$ cat config.mk
export PLATFORM = ihp-sg13g2
export DESIGN_NAME = cache_ahb_burst_rd
export DESIGN_NICKNAME = d
export VERILOG_FILES = /design/src/rtl/cache_ahb_burst_rd.sv
export SDC_FILE = /design/constraint.sdc
export NUM_CORES = 1
export LEC_CHECK = 0
export BUFFER_PORTS_ARGS = -buffer_cell sg13g2_buf_2
export CORE_AREA = 18 18 117 120
export DETAILED_ROUTE_END_ITERATION = 10
export DIE_AREA = 0 0 135 138
export PLACE_DENSITY_LB_ADDON = 0.12
export SETUP_SLACK_MARGIN = 0.4
export SLEW_MARGIN = 20
export SYNTH_ARGS = -nofsm -noshare
export SYNTH_HDL_FRONTEND = slang
export SYNTH_SLANG_ARGS = --single-unit
$ cat constraint.sdc
create_clock -name i_hclk -period 1.2 [get_ports i_hclk]
set_clock_uncertainty 0.05 [all_clocks]
set_input_delay 0.06 -clock i_hclk [delete_from_list [all_inputs] [get_ports i_hclk]]
set_output_delay 0.06 -clock i_hclk [all_outputs]
set_load 0.02 [all_outputs]
$ cat src/rtl/cache_ahb_burst_rd.sv
// AHB-Lite read master: fills one cache line per request with a single WRAPn or INCRn burst,
// streaming each returned word with its line index and aborting on an ERROR response.
module cache_ahb_burst_rd #(
  parameter int unsigned ADDR_W     = 32,
  parameter int unsigned LINE_WORDS = 4,
  parameter bit          WRAP_EN    = 1'b1
) (
  input  logic                          i_hclk,
  input  logic                          i_hreset,
  input  logic                          i_req,
  input  logic [ADDR_W-3:0]             i_addr,
  output logic                          o_busy,
  output logic                          o_rvalid,
  output logic [31:0]                   o_rdata,
  output logic [$clog2(LINE_WORDS)-1:0] o_rindex,
  output logic                          o_done,
  output logic                          o_err,
  output logic                          o_hsel,
  output logic [ADDR_W-1:0]             o_haddr,
  output logic                          o_hwrite,
  output logic [2:0]                    o_hsize,
  output logic [2:0]                    o_hburst,
  output logic [3:0]                    o_hprot,
  output logic [1:0]                    o_htrans,
  output logic                          o_hmastlock,
  output logic                          o_hready,
  output logic [31:0]                   o_hwdata,
  input  logic                          i_hready,
  input  logic                          i_hresp,
  input  logic [31:0]                   i_hrdata
);

  localparam int unsigned IW = $clog2(LINE_WORDS);
  localparam logic [IW:0]   AcntFull = (IW+1)'(LINE_WORDS);
  localparam logic [IW-1:0] DcntLast = IW'(LINE_WORDS - 1);
  localparam logic [2:0]    HburstLen = (IW == 2) ? 3'b010 : (IW == 3) ? 3'b100 : 3'b110;

  typedef enum logic [1:0] {StIdle, StBurst, StErr} state_e;

  state_e            state_q, state_d;
  logic [ADDR_W-3:0] addr_q, addr_d;
  logic [IW:0]       acnt_q, acnt_d;
  logic [IW-1:0]     dcnt_q, dcnt_d;
  logic              dpend_q, dpend_d;

  logic [IW-1:0] start, aoff, doff;
  logic          addr_act, beat, beat_err, last_beat;

  // Offsets are IW bits wide so the sum truncates, wrapping inside the line.
  assign start     = WRAP_EN ? addr_q[IW-1:0] : '0;
  assign aoff      = start + acnt_q[IW-1:0];
  assign doff      = start + dcnt_q;
  assign addr_act  = (state_q == StBurst) && (acnt_q < AcntFull);
  assign beat      = (state_q == StBurst) && dpend_q && i_hready && !i_hresp;
  assign beat_err  = (state_q == StBurst) && dpend_q && i_hresp;
  assign last_beat = beat && (dcnt_q == DcntLast);

  always_ff @(posedge i_hclk or posedge i_hreset) begin
    if (i_hreset) begin
      state_q <= StIdle;
      addr_q  <= '0;
      acnt_q  <= '0;
      dcnt_q  <= '0;
      dpend_q <= 1'b0;
    end else begin
      state_q <= state_d;
      addr_q  <= addr_d;
      acnt_q  <= acnt_d;
      dcnt_q  <= dcnt_d;
      dpend_q <= dpend_d;
    end
  end

  always_comb begin
    state_d = state_q;
    addr_d  = addr_q;
    acnt_d  = acnt_q;
    dcnt_d  = dcnt_q;
    dpend_d = dpend_q;
    unique case (state_q)
      StIdle: begin
        if (i_req) begin
          addr_d  = i_addr;
          acnt_d  = '0;
          dcnt_d  = '0;
          dpend_d = 1'b0;
          state_d = StBurst;
        end
      end
      StBurst: begin
        if (beat_err) begin
          state_d = StErr;
        end else begin
          // A ready cycle retires the current data phase and accepts the pending address.
          if (i_hready) begin
            dpend_d = addr_act;
            if (addr_act) acnt_d = acnt_q + 1'b1;
          end
          if (beat) dcnt_d = dcnt_q + 1'b1;
          if (last_beat) state_d = StIdle;
        end
      end
      StErr: begin
        if (i_hready) state_d = StIdle;
      end
      default: state_d = StIdle;
    endcase
  end

  always_comb begin
    o_hsel   = 1'b0;
    o_htrans = 2'b00;
    o_haddr  = '0;
    o_rvalid = 1'b0;
    o_rdata  = '0;
    o_rindex = '0;
    o_done   = 1'b0;
    o_err    = 1'b0;
    unique case (state_q)
      StBurst: begin
        o_hsel  = addr_act || dpend_q;
        o_haddr = {addr_q[ADDR_W-3:IW], aoff, 2'b00};
        if (addr_act && !beat_err) o_htrans = (acnt_q == '0) ? 2'b10 : 2'b11;
        if (beat) begin
          o_rvalid = 1'b1;
          o_rdata  = i_hrdata;
          o_rindex = doff;
        end
        o_done = last_beat;
      end
      StErr: begin
        o_done = i_hready;
        o_err  = i_hready;
      end
      default: ;
    endcase
  end

  assign o_busy      = (state_q != StIdle);
  assign o_hwrite    = 1'b0;
  assign o_hsize     = 3'h2;
  assign o_hburst    = HburstLen | {2'b00, ~WRAP_EN};
  assign o_hprot     = 4'h1;
  assign o_hmastlock = 1'b0;
  assign o_hready    = i_hready;
  assign o_hwdata    = '0;

endmodule

==> results of run 1 <==
[power groups by stage]
stage,Clock (mW),Sequential [mW],Combinational [mW]
3_5_place_dp,0,2.84,2.60
3_3_place_gp,0,2.85,2.58
4_1_cts,0.573,2.81,3.05
6_report,0.552,2.81,3.98
5_1_grt,0.608,2.87,4.23
2_1_floorplan,0,2.75,1.92
[worst reg2reg max path, stage by stage, from the launching register on]
cell and delay [ns]:
dfrbpq_2 0.19, nor2b_2 0.12, buf_2 0.10, and3_2 0.16, buf_8 0.08, nand3_1 0.08, mux2_1 0.15
[logic make-up after synthesis]
kind of cell | count (synthesis)
compound gates | 14
xor+xnor | 6
buf+inv | 67
flops | 38
mux | 31
other cells | 2
simple gates | 96
[cell type report]
cell class | instances | share of cell area (%)
timing repair buffer | 220 | 42.84
sequential | 38 | 25.32
multi-input combinational | 147 | 24.61
tie | 46 | 4.528
clock buffer | 9 | 1.772
inverter | 9 | 0.7874
clock inverter | 2 | 0.1476
[stage by stage]
stage / instance area, um^2 / hold WS, ns / setup slack (ns) / util, %
after floorplan: 4565 / 0.1195 / 0.1838 / -
after global placement: 5505 / 0.2014 / 0.07440 / 56.92
after detailed placement: 5505 / 0.2036 / 0.05977 / 56.92
after CTS: 6782 / -0.008993 / 0.01467 / 70.13
after global routing: 7374 / 0.009126 / -0.05679 / 76.25
final: 7374 / 0.01437 / 0.001619 / 76.25
[cell usage after synthesis, types with 2 or more instances]
cell type   n
and2_1     64
xnor2_1     6
nand2b_1    5
nand3_1     6
a21oi_1     2
inv_1       8
dfrbpq_1   38
nand2_1     6
nor2_1      5
buf_4       3
nand3b_1    3
o21ai_1    10
buf_1      50
buf_8       4
mux2_1     31
[per-layer routing]
| metal | up-vias | wire [um] | part of all wire, % | track usage, % |
|---|---|---|---|---|
| Metal5 | - | 0 | 0 | 0 |
| Metal3 | 37 | 5139 | 41 | 12.11 |
| Metal1 | 1183 | - | - | - |
| Metal2 | 1022 | 7270 | 58 | 22.01 |
| Metal4 | 0 | 204 | 1.6 | 0.1467 |
[worst paths after layout]
path | startpoint | end
min in group asynchronous | i_hreset | addr_q[22]$_DFFE_PP0P_
max in group asynchronous | i_hreset | addr_q[6]$_DFFE_PP0P_
hold reg to reg | addr_q[2]$_DFFE_PP0P_ | addr_q[2]$_DFFE_PP0P_
setup reg to reg | state_q[0]$_DFFE_PP0P_ | acnt_q[1]$_DFFE_PP0P_
setup / recovery | dpend_q$_DFFE_PP0P_ | o_rdata[10]
hold / removal | i_hresp | state_q[1]$_DFFE_PP0P_
[timing repair]
action,in CTS,in global routing
hold buffers,30,0
setup buffers,16,9
endpoints found under the hold margin,31,0
gates resized for setup,57,54
pin swaps,6,10
setup endpoints to repair,108,109
[flip-flops by register name, summed over array words and instances, names as in the netlist]
| name | count |
|---|---|
| addr_q | 30 |
| acnt_q | 3 |
| dcnt_q | 2 |
| state_q | 2 |
| dpend_q | 1 |
==> results.py, run 1 <==
metrics = {
    "place": {
        "place_inst": 405,
        "gp_congestion": 0.5086,
        "dp_hpwl_um": 8823,
        "io_buffer_count": 138,
    },
    "sta": {
        "setup_tns_ns": 0,
        "min_period_ns": 1.198,
        "drv_fanout": 0,
        "grt_setup_unrepaired": "true",
        "setup_violations": 0,
        "hold_violations": 0,
        "maxSlewViolCount": 0,
        "slew_headroom_pct": 90.67,
        "period_share_pct": 99.87,
        "fmax_mhz": 834.5,
        "worst_pin_slew_ns": 0.2339,
    },
    "cells_and_area": {
        "n_antenna_cell": 0,
        "n_fill_cell": 383,
        "layout.nets": 538,
        "drive_above_1_share_pct": 55.63,
        "syn_to_final_growth_pct": 80.22,
        "fin_cells": 471,
        "ff_latch_area_um2": 1867,
        "final_cell_mix": "buf_2, and2_2, buf_8",
        "final_common_cell": "buf_2",
        "multiInputGateArea_um2": 1814,
    },
    "synth": {
        "synth_mux_area_share_pct": 13.75,
        "synthSimpleGateAreaFrac_pct": 21.33,
        "synth_top_area_share_pct": 45.50,
        "yosys-top-cells-area": "dfrbpq_1, and2_1, mux2_1",
        "synth.avg_cell_area_um2": 16.11,
        "synth_comb_area_leader": "simple AND/OR/NAND/NOR gates",
        "synth_compound_area_share_pct": 3.236,
        "synth_xor_area_share_pct": 2.129,
        "netlist_area_um2": 4091,
        "yosysUniqueCellTypes": 28,
        "synth.largest_area_cell": "dfrbpq_1",
        "yosys_register_bits": 38,
        "synth_seq_area_share_pct": 45.50,
        "yosysWarnings": 1,
        "ys.flop_type": "dfrbpq_1",
        "syn_inst": 254,
    },
    "die": {
        "fp-row-count": 26,
        "fp.dieH_um": 138,
        "start_util_pct": 42.31,
        "die_w_um": 135,
        "io_pins": 185,
        "die_area_um2": 18630,
        "coreArea_um2": 9671,
        "tapCellCount": 0,
    },
    "cts": {
        "clock_latency_ns": 0.22,
        "cts_root_buffer": "buf_4",
        "path_clk_slew_ns": 0.04,
        "cts_sinks": 38,
        "htreeDepth": 3,
        "cts_tree": "built",
        "tritoncts.num_buffers": 9,
        "max-clock-path-buffers": 2,
    },
    "hold_path": {
        "min_path_cells": 3,
        "hold_path_class": "in2reg",
    },
    "critical_path": {
        "cp_cell_sequence": "nand3b_1, nand2b_2, inv_4, buf_8, buf_2, and2_2, buf_8",
        "critPathLaunchType": "flop",
        "cp_max_fo": 8,
        "path_buf_inv": 4,
        "cpMaxStageDelayCell": "dfrbpq_2",
        "crit_path_end_kind": "output pin",
        "r2r_cells": 6,
        "critical_path_required_ns": 1.09,
        "cp.arrival_ns": 1.09,
        "crit_path_frequent_cell": "buf_8",
        "cp_top_family": "simple AND/OR/NAND/NOR gates",
        "worstSetupPathType": "reg2out",
        "max_stage_delay_ns": 0.20,
        "rrSetupSlack_ns": 0.15,
        "worstSetupPathDepth": 7,
    },
    "job": {
        "maxCapViolCount": 0,
    },
    "power_and_ir_drop": {
        "power_frac_seq_pct": 38.3,
        "power_switching_mw": 2.097,
        "p_total_mw": 7.349,
        "p_sw_share_pct": 28.54,
        "p_clk_share_pct": 7.5,
        "p_int_mw": 5.252,
        "peakVddDrop_v": 0.01380,
        "p_leak_nw": 240.1,
        "p_comb_share_pct": 54.2,
        "power_density_nw_per_um2": 996.7,
    },
    "grt": {
        "grt_max_degree": 9,
        "antenna_found_initial": 0,
        "grt_first_pass_wirelength_um": 16820,
        "grt_usage_pct": 8.311,
        "overflow": 0,
        "grt_pass1_vias": 2273,
    },
    "drt": {
        "wire_per_inst_um": 26.78,
        "ant_nets": 0,
        "wirelength_um": 12610,
        "first_pass_iters": 4,
        "drcViolationCount": 0,
        "vias_per_cell": 4.760,
        "first_iter_violations": 168,
        "vias": 2242,
    },
    "run_status": {
        "status": "completed",
    },
}
No activity file was read; power rests on OpenSTA's default activity.
==> inputs of run 2 (changes only) <==
GPL_TIMING_DRIVEN = 0   (was unset)
==> results.py, run 2 (synthesis results as in run 1) <==
metrics = {
    "grt": {
        "grt_pass1_vias": 2641,
        "overflow": 0,
        "grt_usage_pct": 10.56,
        "grt_first_pass_wirelength_um": 21090,
        "antenna_found_initial": 0,
        "grt_max_degree": 9,
    },
    "place": {
        "place_inst": 454,
        "gp_congestion": 0.5054,
        "dp_hpwl_um": 9732,
        "placed_area_um2": 5948,
        "io_buffer_count": 138,
    },
    "power_and_ir_drop": {
        "p_int_mw": 6.178,
        "power_switching_mw": 2.515,
        "power_density_nw_per_um2": 1013,
        "p_leak_nw": 206.2,
        "power_frac_seq_pct": 32.7,
        "p_sw_share_pct": 28.93,
        "peakVddDrop_v": 0.01314,
        "p_comb_share_pct": 60.5,
        "p_clk_share_pct": 6.8,
    },
    "cells_and_area": {
        "largest_register": "addr_q",
        "syn_to_final_growth_pct": 109.8,
        "ff_latch_area_um2": 1862,
        "largest_reg_flops": 30,
        "final_common_cell": "buf_8",
        "n_antenna_cell": 0,
        "final_area_um2": 8586,
        "fin_cells": 522,
        "n_fill_cell": 268,
        "final_cell_mix": "buf_8, buf_2, buf_1",
        "drive_above_1_share_pct": 49.81,
        "multiInputGateArea_um2": 1793,
        "layout.nets": 589,
        "reg_top3": "addr_q: 30 flops, acnt_q: 3 flops",
    },
    "die": {
        "io_pins": 185,
        "coreArea_um2": 9671,
        "die_area_um2": 18630,
        "tapCellCount": 0,
        "fp.dieH_um": 138,
        "start_util_pct": 42.31,
        "die_w_um": 135,
        "fp-row-count": 26,
    },
    "sta": {
        "worst_pin_slew_ns": 0.2372,
        "period_share_pct": 123.5,
        "hold_violations": 0,
        "maxSlewViolCount": 0,
        "drv_fanout": 0,
        "slew_headroom_pct": 90.54,
        "min_period_ns": 1.482,
        "fin_ws_ns": -0.2824,
        "setup_violations": 95,
        "fmax_mhz": 674.6,
        "grt_setup_unrepaired": "true",
    },
    "cts": {
        "path_clk_slew_ns": 0.05,
        "cts_tree": "built",
        "clock_latency_ns": 0.23,
        "max-clock-path-buffers": 2,
        "cts_root_buffer": "buf_4",
        "tritoncts.num_buffers": 9,
        "cts_sinks": 38,
        "htreeDepth": 3,
    },
    "critical_path": {
        "rrSetupSlack_ns": -0.14,
        "cp.arrival_ns": 1.37,
        "critPathLaunch": "state_q[0]$_DFFE_PP0P_",
        "r2r_cells": 10,
        "cp_max_fo": 2,
        "worstSetupEndpoint": "o_rindex[0]",
        "r2r-end": "acnt_q[1]$_DFFE_PP0P_",
        "worstSetupPathType": "reg2out",
        "critical_path_required_ns": 1.09,
        "critPathLaunchType": "flop",
        "crit_path_end_kind": "output pin",
        "r2r_start": "state_q[0]$_DFFE_PP0P_",
    },
    "drt": {
        "first_pass_iters": 4,
        "metal4WireLength_um": 1360,
        "vias_per_cell": 5.264,
        "ant_nets": 0,
        "wirelength_um": 17170,
        "first_iter_violations": 204,
        "wl_metal3_um": 6171,
        "wirelength_metal2_um": 9639,
        "drcViolationCount": 0,
        "wire_per_inst_um": 32.89,
        "vias": 2748,
    },
    "run_status": {
        "status": "finished, violations left",
        "violations": "negative setup slack",
    },
    "job": {
        "maxCapViolCount": 0,
    },
    "hold_path": {
        "hold_path_class": "in2reg",
    },
}
==> run 2: cell count changes in the layout (fill, tap and decap cells not counted), moves of 2 or more <==
| cell | previous run | this run |
|---|---|---|
| dfrbpq_2 | 3 | 0 |
| nor2_2 | 5 | 2 |
| nand2_2 | 4 | 2 |
| nand2_1 | 3 | 5 |
| dfrbpq_1 | 35 | 38 |
| buf_1 | 19 | 63 |
| buf_2 | 104 | 77 |
| buf_16 | 2 | 17 |
| buf_8 | 61 | 84 |
| buf_4 | 13 | 9 |
| nor2_1 | 0 | 3 |
==> run 2: repair_timing <==
| item | CTS | global route |
|---|---|---|
| hold buffers | 30 | 0 |
| resized for setup | 119 | 34 |
| pin swaps | 7 | 8 |
| setup endpoints to repair | 109 | 109 |
| setup buffers | 24 | 3 |
| hold endpoints to repair | 30 | 0 |
==> run 2: worst min-delay path by stage <==
stage                from                endpoint  slack [ns]  cells past startpoint
6_report            i_req   acnt_q[1]$_DFFE_PP0P_        0.10                      3
5_1_grt             i_req   acnt_q[1]$_DFFE_PP0P_        0.09                      3
4_1_cts           i_hresp  state_q[1]$_DFFE_PP0P_        0.02                      3
3_5_place_dp   i_addr[18]  addr_q[18]$_DFFE_PP0P_        0.20                      2
3_3_place_gp   i_addr[19]  addr_q[19]$_DFFE_PP0P_        0.20                      2
2_1_floorplan    i_hready     dpend_q$_DFFE_PP0P_        0.12                      2
==> run 2: through the flow <==
stage               power, mW  setup TNS [ns]  utilization (%)  hold slack, ns  setup WS (ns)
global route            9.060          -22.45            88.78         0.08619        -0.3816
CTS                     7.839          -13.07            84.45         0.02369        -0.2607
finish                  8.693          -14.95            88.78          0.1030        -0.2824
global placement        5.518               0            60.15          0.2010        0.07057
floorplan               4.666               0                -          0.1195         0.1838
detailed placement      5.648          -18.77            61.50          0.2026        -0.4955
==> run 2: layout make-up <==
cell class	count	share of cell area (%)
Sequential cell	38	21.68
Tie cell	46	3.888
Multi-Input combinational cell	147	20.88
Inverter	9	0.6762
Timing Repair Buffer	213	43.22
Clock inverter	2	0.1268
Buffer	58	8.009
Clock buffer	9	1.522
==> run 2: metal layers <==
layer | part of all wire [%] | GRT usage [%]
Metal5 | 0 | 0
Metal3 | 36 | 13.90
Metal2 | 56 | 29.62
Metal4 | 7.9 | 0.4157
==> run 2: worst max-delay path, cell delays in order (launching register included) <==
cell and delay [ns]:
dfrbpq_1 0.19, buf_8 0.08, buf_16 0.06, nor2b_2 0.13, buf_8 0.11, nand2b_2 0.07, buf_1 0.08, buf_1 0.06
buf_1 0.06, buf_1 0.07, buf_2 0.08, nor2_2 0.07, buf_8 0.09
==> run 2: power by group through the flow <==
stage | Sequential [mW] | Clock (mW) | Combinational (mW)
6_report | 2.84 | 0.593 | 5.26
5_1_grt | 2.90 | 0.649 | 5.52
4_1_cts | 2.82 | 0.579 | 4.44
3_5_place_dp | 2.83 | 0 | 2.82
3_3_place_gp | 2.82 | 0 | 2.70
2_1_floorplan | 2.75 | 0 | 1.92
==> inputs of run 3 (changes only) <==
CELL_PAD_IN_SITES_DETAIL_PLACEMENT = 1   (was unset)
CELL_PAD_IN_SITES_GLOBAL_PLACEMENT = 1   (was unset)
CORE_AREA = 18 18 134 137   (was 18 18 117 120)
DIE_AREA = 0 0 152 155   (was 0 0 135 138)
==> results.py, run 3 (synthesis results as in run 1) <==
metrics = {
    "run_status": {
        "status": "finished, violations left",
        "violations": "negative setup slack",
    },
    "cts": {
        "htreeDepth": 3,
        "max-clock-path-buffers": 2,
        "cts_sinks": 38,
        "clock_latency_ns": 0.23,
        "cts_root_buffer": "buf_4",
        "tritoncts.num_buffers": 9,
        "cts_tree": "built",
        "path_clk_slew_ns": 0.04,
    },
    "sta": {
        "fin_ws_ns": -0.2347,
        "hold_violations": 0,
        "min_period_ns": 1.435,
        "slew_headroom_pct": 90.64,
        "setup_tns_ns": -11.91,
        "maxSlewViolCount": 0,
        "period_share_pct": 119.6,
        "grt_setup_unrepaired": "true",
        "fmax_mhz": 697.0,
        "worst_pin_slew_ns": 0.2348,
        "setup_violations": 72,
        "hold_slack_ns": 0.05691,
        "drv_fanout": 0,
    },
    "critical_path": {
        "path_buf_inv": 9,
        "cp_max_fo": 4,
        "worstSetupPathDepth": 12,
        "worstSetupPathType": "reg2out",
        "cpMaxStageDelayCell": "dfrbpq_1",
        "cp_cell_sequence": "buf_8, buf_16, nor2b_2, buf_8, nand2b_2, buf_1, buf_1, buf_1, buf_1, buf_2, nor2_2, buf_8",
        "critPathLaunchType": "flop",
        "crit_path_frequent_cell": "buf_1",
        "cp.arrival_ns": 1.32,
        "cp_top_family": "buffers and inverters",
        "max_stage_delay_ns": 0.19,
        "crit_path_end_kind": "output pin",
        "r2r_cells": 11,
        "critical_path_required_ns": 1.09,
    },
    "die": {
        "die_w_um": 152,
        "fp-row-count": 31,
        "coreArea_um2": 13560,
        "start_util_pct": 30.18,
        "tapCellCount": 0,
        "die_area_um2": 23560,
        "fp.dieH_um": 155,
        "io_pins": 185,
    },
    "cells_and_area": {
        "ff_latch_area_um2": 1862,
        "largest_register": "addr_q",
        "syn_to_final_growth_pct": 105.7,
        "n_fill_cell": 866,
        "reg_top3": "addr_q: 30 flops, acnt_q: 3 flops",
        "final_cell_mix": "buf_2, buf_8, buf_1",
        "multiInputGateArea_um2": 1791,
        "final_area_um2": 8417,
        "layout.nets": 597,
        "n_antenna_cell": 0,
        "final_common_cell": "buf_2",
        "largest_reg_flops": 30,
        "drive_above_1_share_pct": 49.81,
    },
    "place": {
        "placed_area_um2": 5955,
        "io_buffer_count": 138,
        "dp_hpwl_um": 10080,
        "place_ws_ns": -0.5354,
        "gp_congestion": 0.6013,
    },
    "drt": {
        "wirelength_um": 14050,
        "drcViolationCount": 0,
        "metal4WireLength_um": 28,
        "wirelength_metal2_um": 7840,
        "first_pass_iters": 4,
        "vias_per_cell": 4.485,
        "first_iter_violations": 72,
        "top_layer": "Metal4",
        "ant_nets": 0,
        "wire_per_inst_um": 26.51,
        "vias": 2377,
        "wl_metal3_um": 6180,
    },
    "grt": {
        "grt_pass1_vias": 2678,
        "grt_first_pass_wirelength_um": 20480,
        "grt_usage_pct": 7.927,
        "grt_max_degree": 9,
        "antenna_found_initial": 0,
        "overflow": 0,
    },
    "power_and_ir_drop": {
        "peakVddDrop_v": 0.01121,
        "p_total_mw": 8.050,
        "p_leak_nw": 378.0,
        "power_density_nw_per_um2": 956.3,
    },
    "hold_path": {
        "hold_path_class": "in2reg",
        "min_path_cells": 3,
    },
    "job": {
        "maxCapViolCount": 0,
    },
}
==> run 3: changes by cell type in the layout (fill, tap and decap cells not counted) <==
cell and change:
inv_1 -1, nand2b_2 -1, nand2b_1 +1, nor2_1 -1
buf_8 -16, buf_1 +5, buf_2 +19, inv_2 +1
nor2_2 +1
==> run 3: path summary, 6_finish.rpt <==
path | to | slack, ns | start
max | o_rindex[0] | -0.23 | state_q[0]$_DFFE_PP0P_
min | acnt_q[1]$_DFFE_PP0P_ | 0.06 | i_hready
max reg2reg | acnt_q[1]$_DFFE_PP0P_ | -0.22 | state_q[0]$_DFFE_PP0P_
min reg2reg | addr_q[8]$_DFFE_PP0P_ | 0.27 | addr_q[8]$_DFFE_PP0P_
max in group asynchronous | addr_q[11]$_DFFE_PP0P_ | 0.47 | i_hreset
min in group asynchronous | state_q[1]$_DFFE_PP0P_ | 0.13 | i_hreset
==> run 3: routing by layer <==
metal	GRT usage [%]	vias to the layer above
Metal3	12.21	9
Metal2	20.63	1066
Metal1	-	1302
Metal4	0	0
Metal5	0	-
==> run 3: area by class of cell <==
cell class | count | share of cell area, %
clock buffer | 9 | 1.552
sequential | 38 | 22.12
buffer | 58 | 8.429
inverter | 9 | 0.7114
multi-input combinational | 147 | 21.28
tie | 46 | 3.966
clock inverter | 2 | 0.1293
timing repair buffer | 221 | 41.82
==> run 3: report_power, final <==
group	internal (mW)	switching, mW	total (mW)
sequential	2.55	0.263	2.82
combinational	2.95	1.71	4.66
clock	0.280	0.289	0.569
==> run 3: tightest hold or removal path, cell delays in order <==
cell and delay, ns:
buf_2 0.06, nand3_1 0.05, mux2_1 0.10
==> run 3: through the flow <==
step                instances  util (%)
floorplan                 298         -
global placement          436     42.91
detailed placement        455     43.93
CTS                       519     58.35
global route              530     62.09
finish                    530     62.09
==> run 3: what timing repair did <==
| item | 4_1_cts | 5_1_grt |
|---|---|---|
| gates resized for setup | 99 | 42 |
| pin swaps | 7 | 9 |
| endpoints found under the hold margin | 30 | 0 |
| cloned | 0 | 0 |
| setup buffers | 23 | 11 |
| hold buffers | 30 | 0 |
| endpoints found under the setup margin | 117 | 117 |
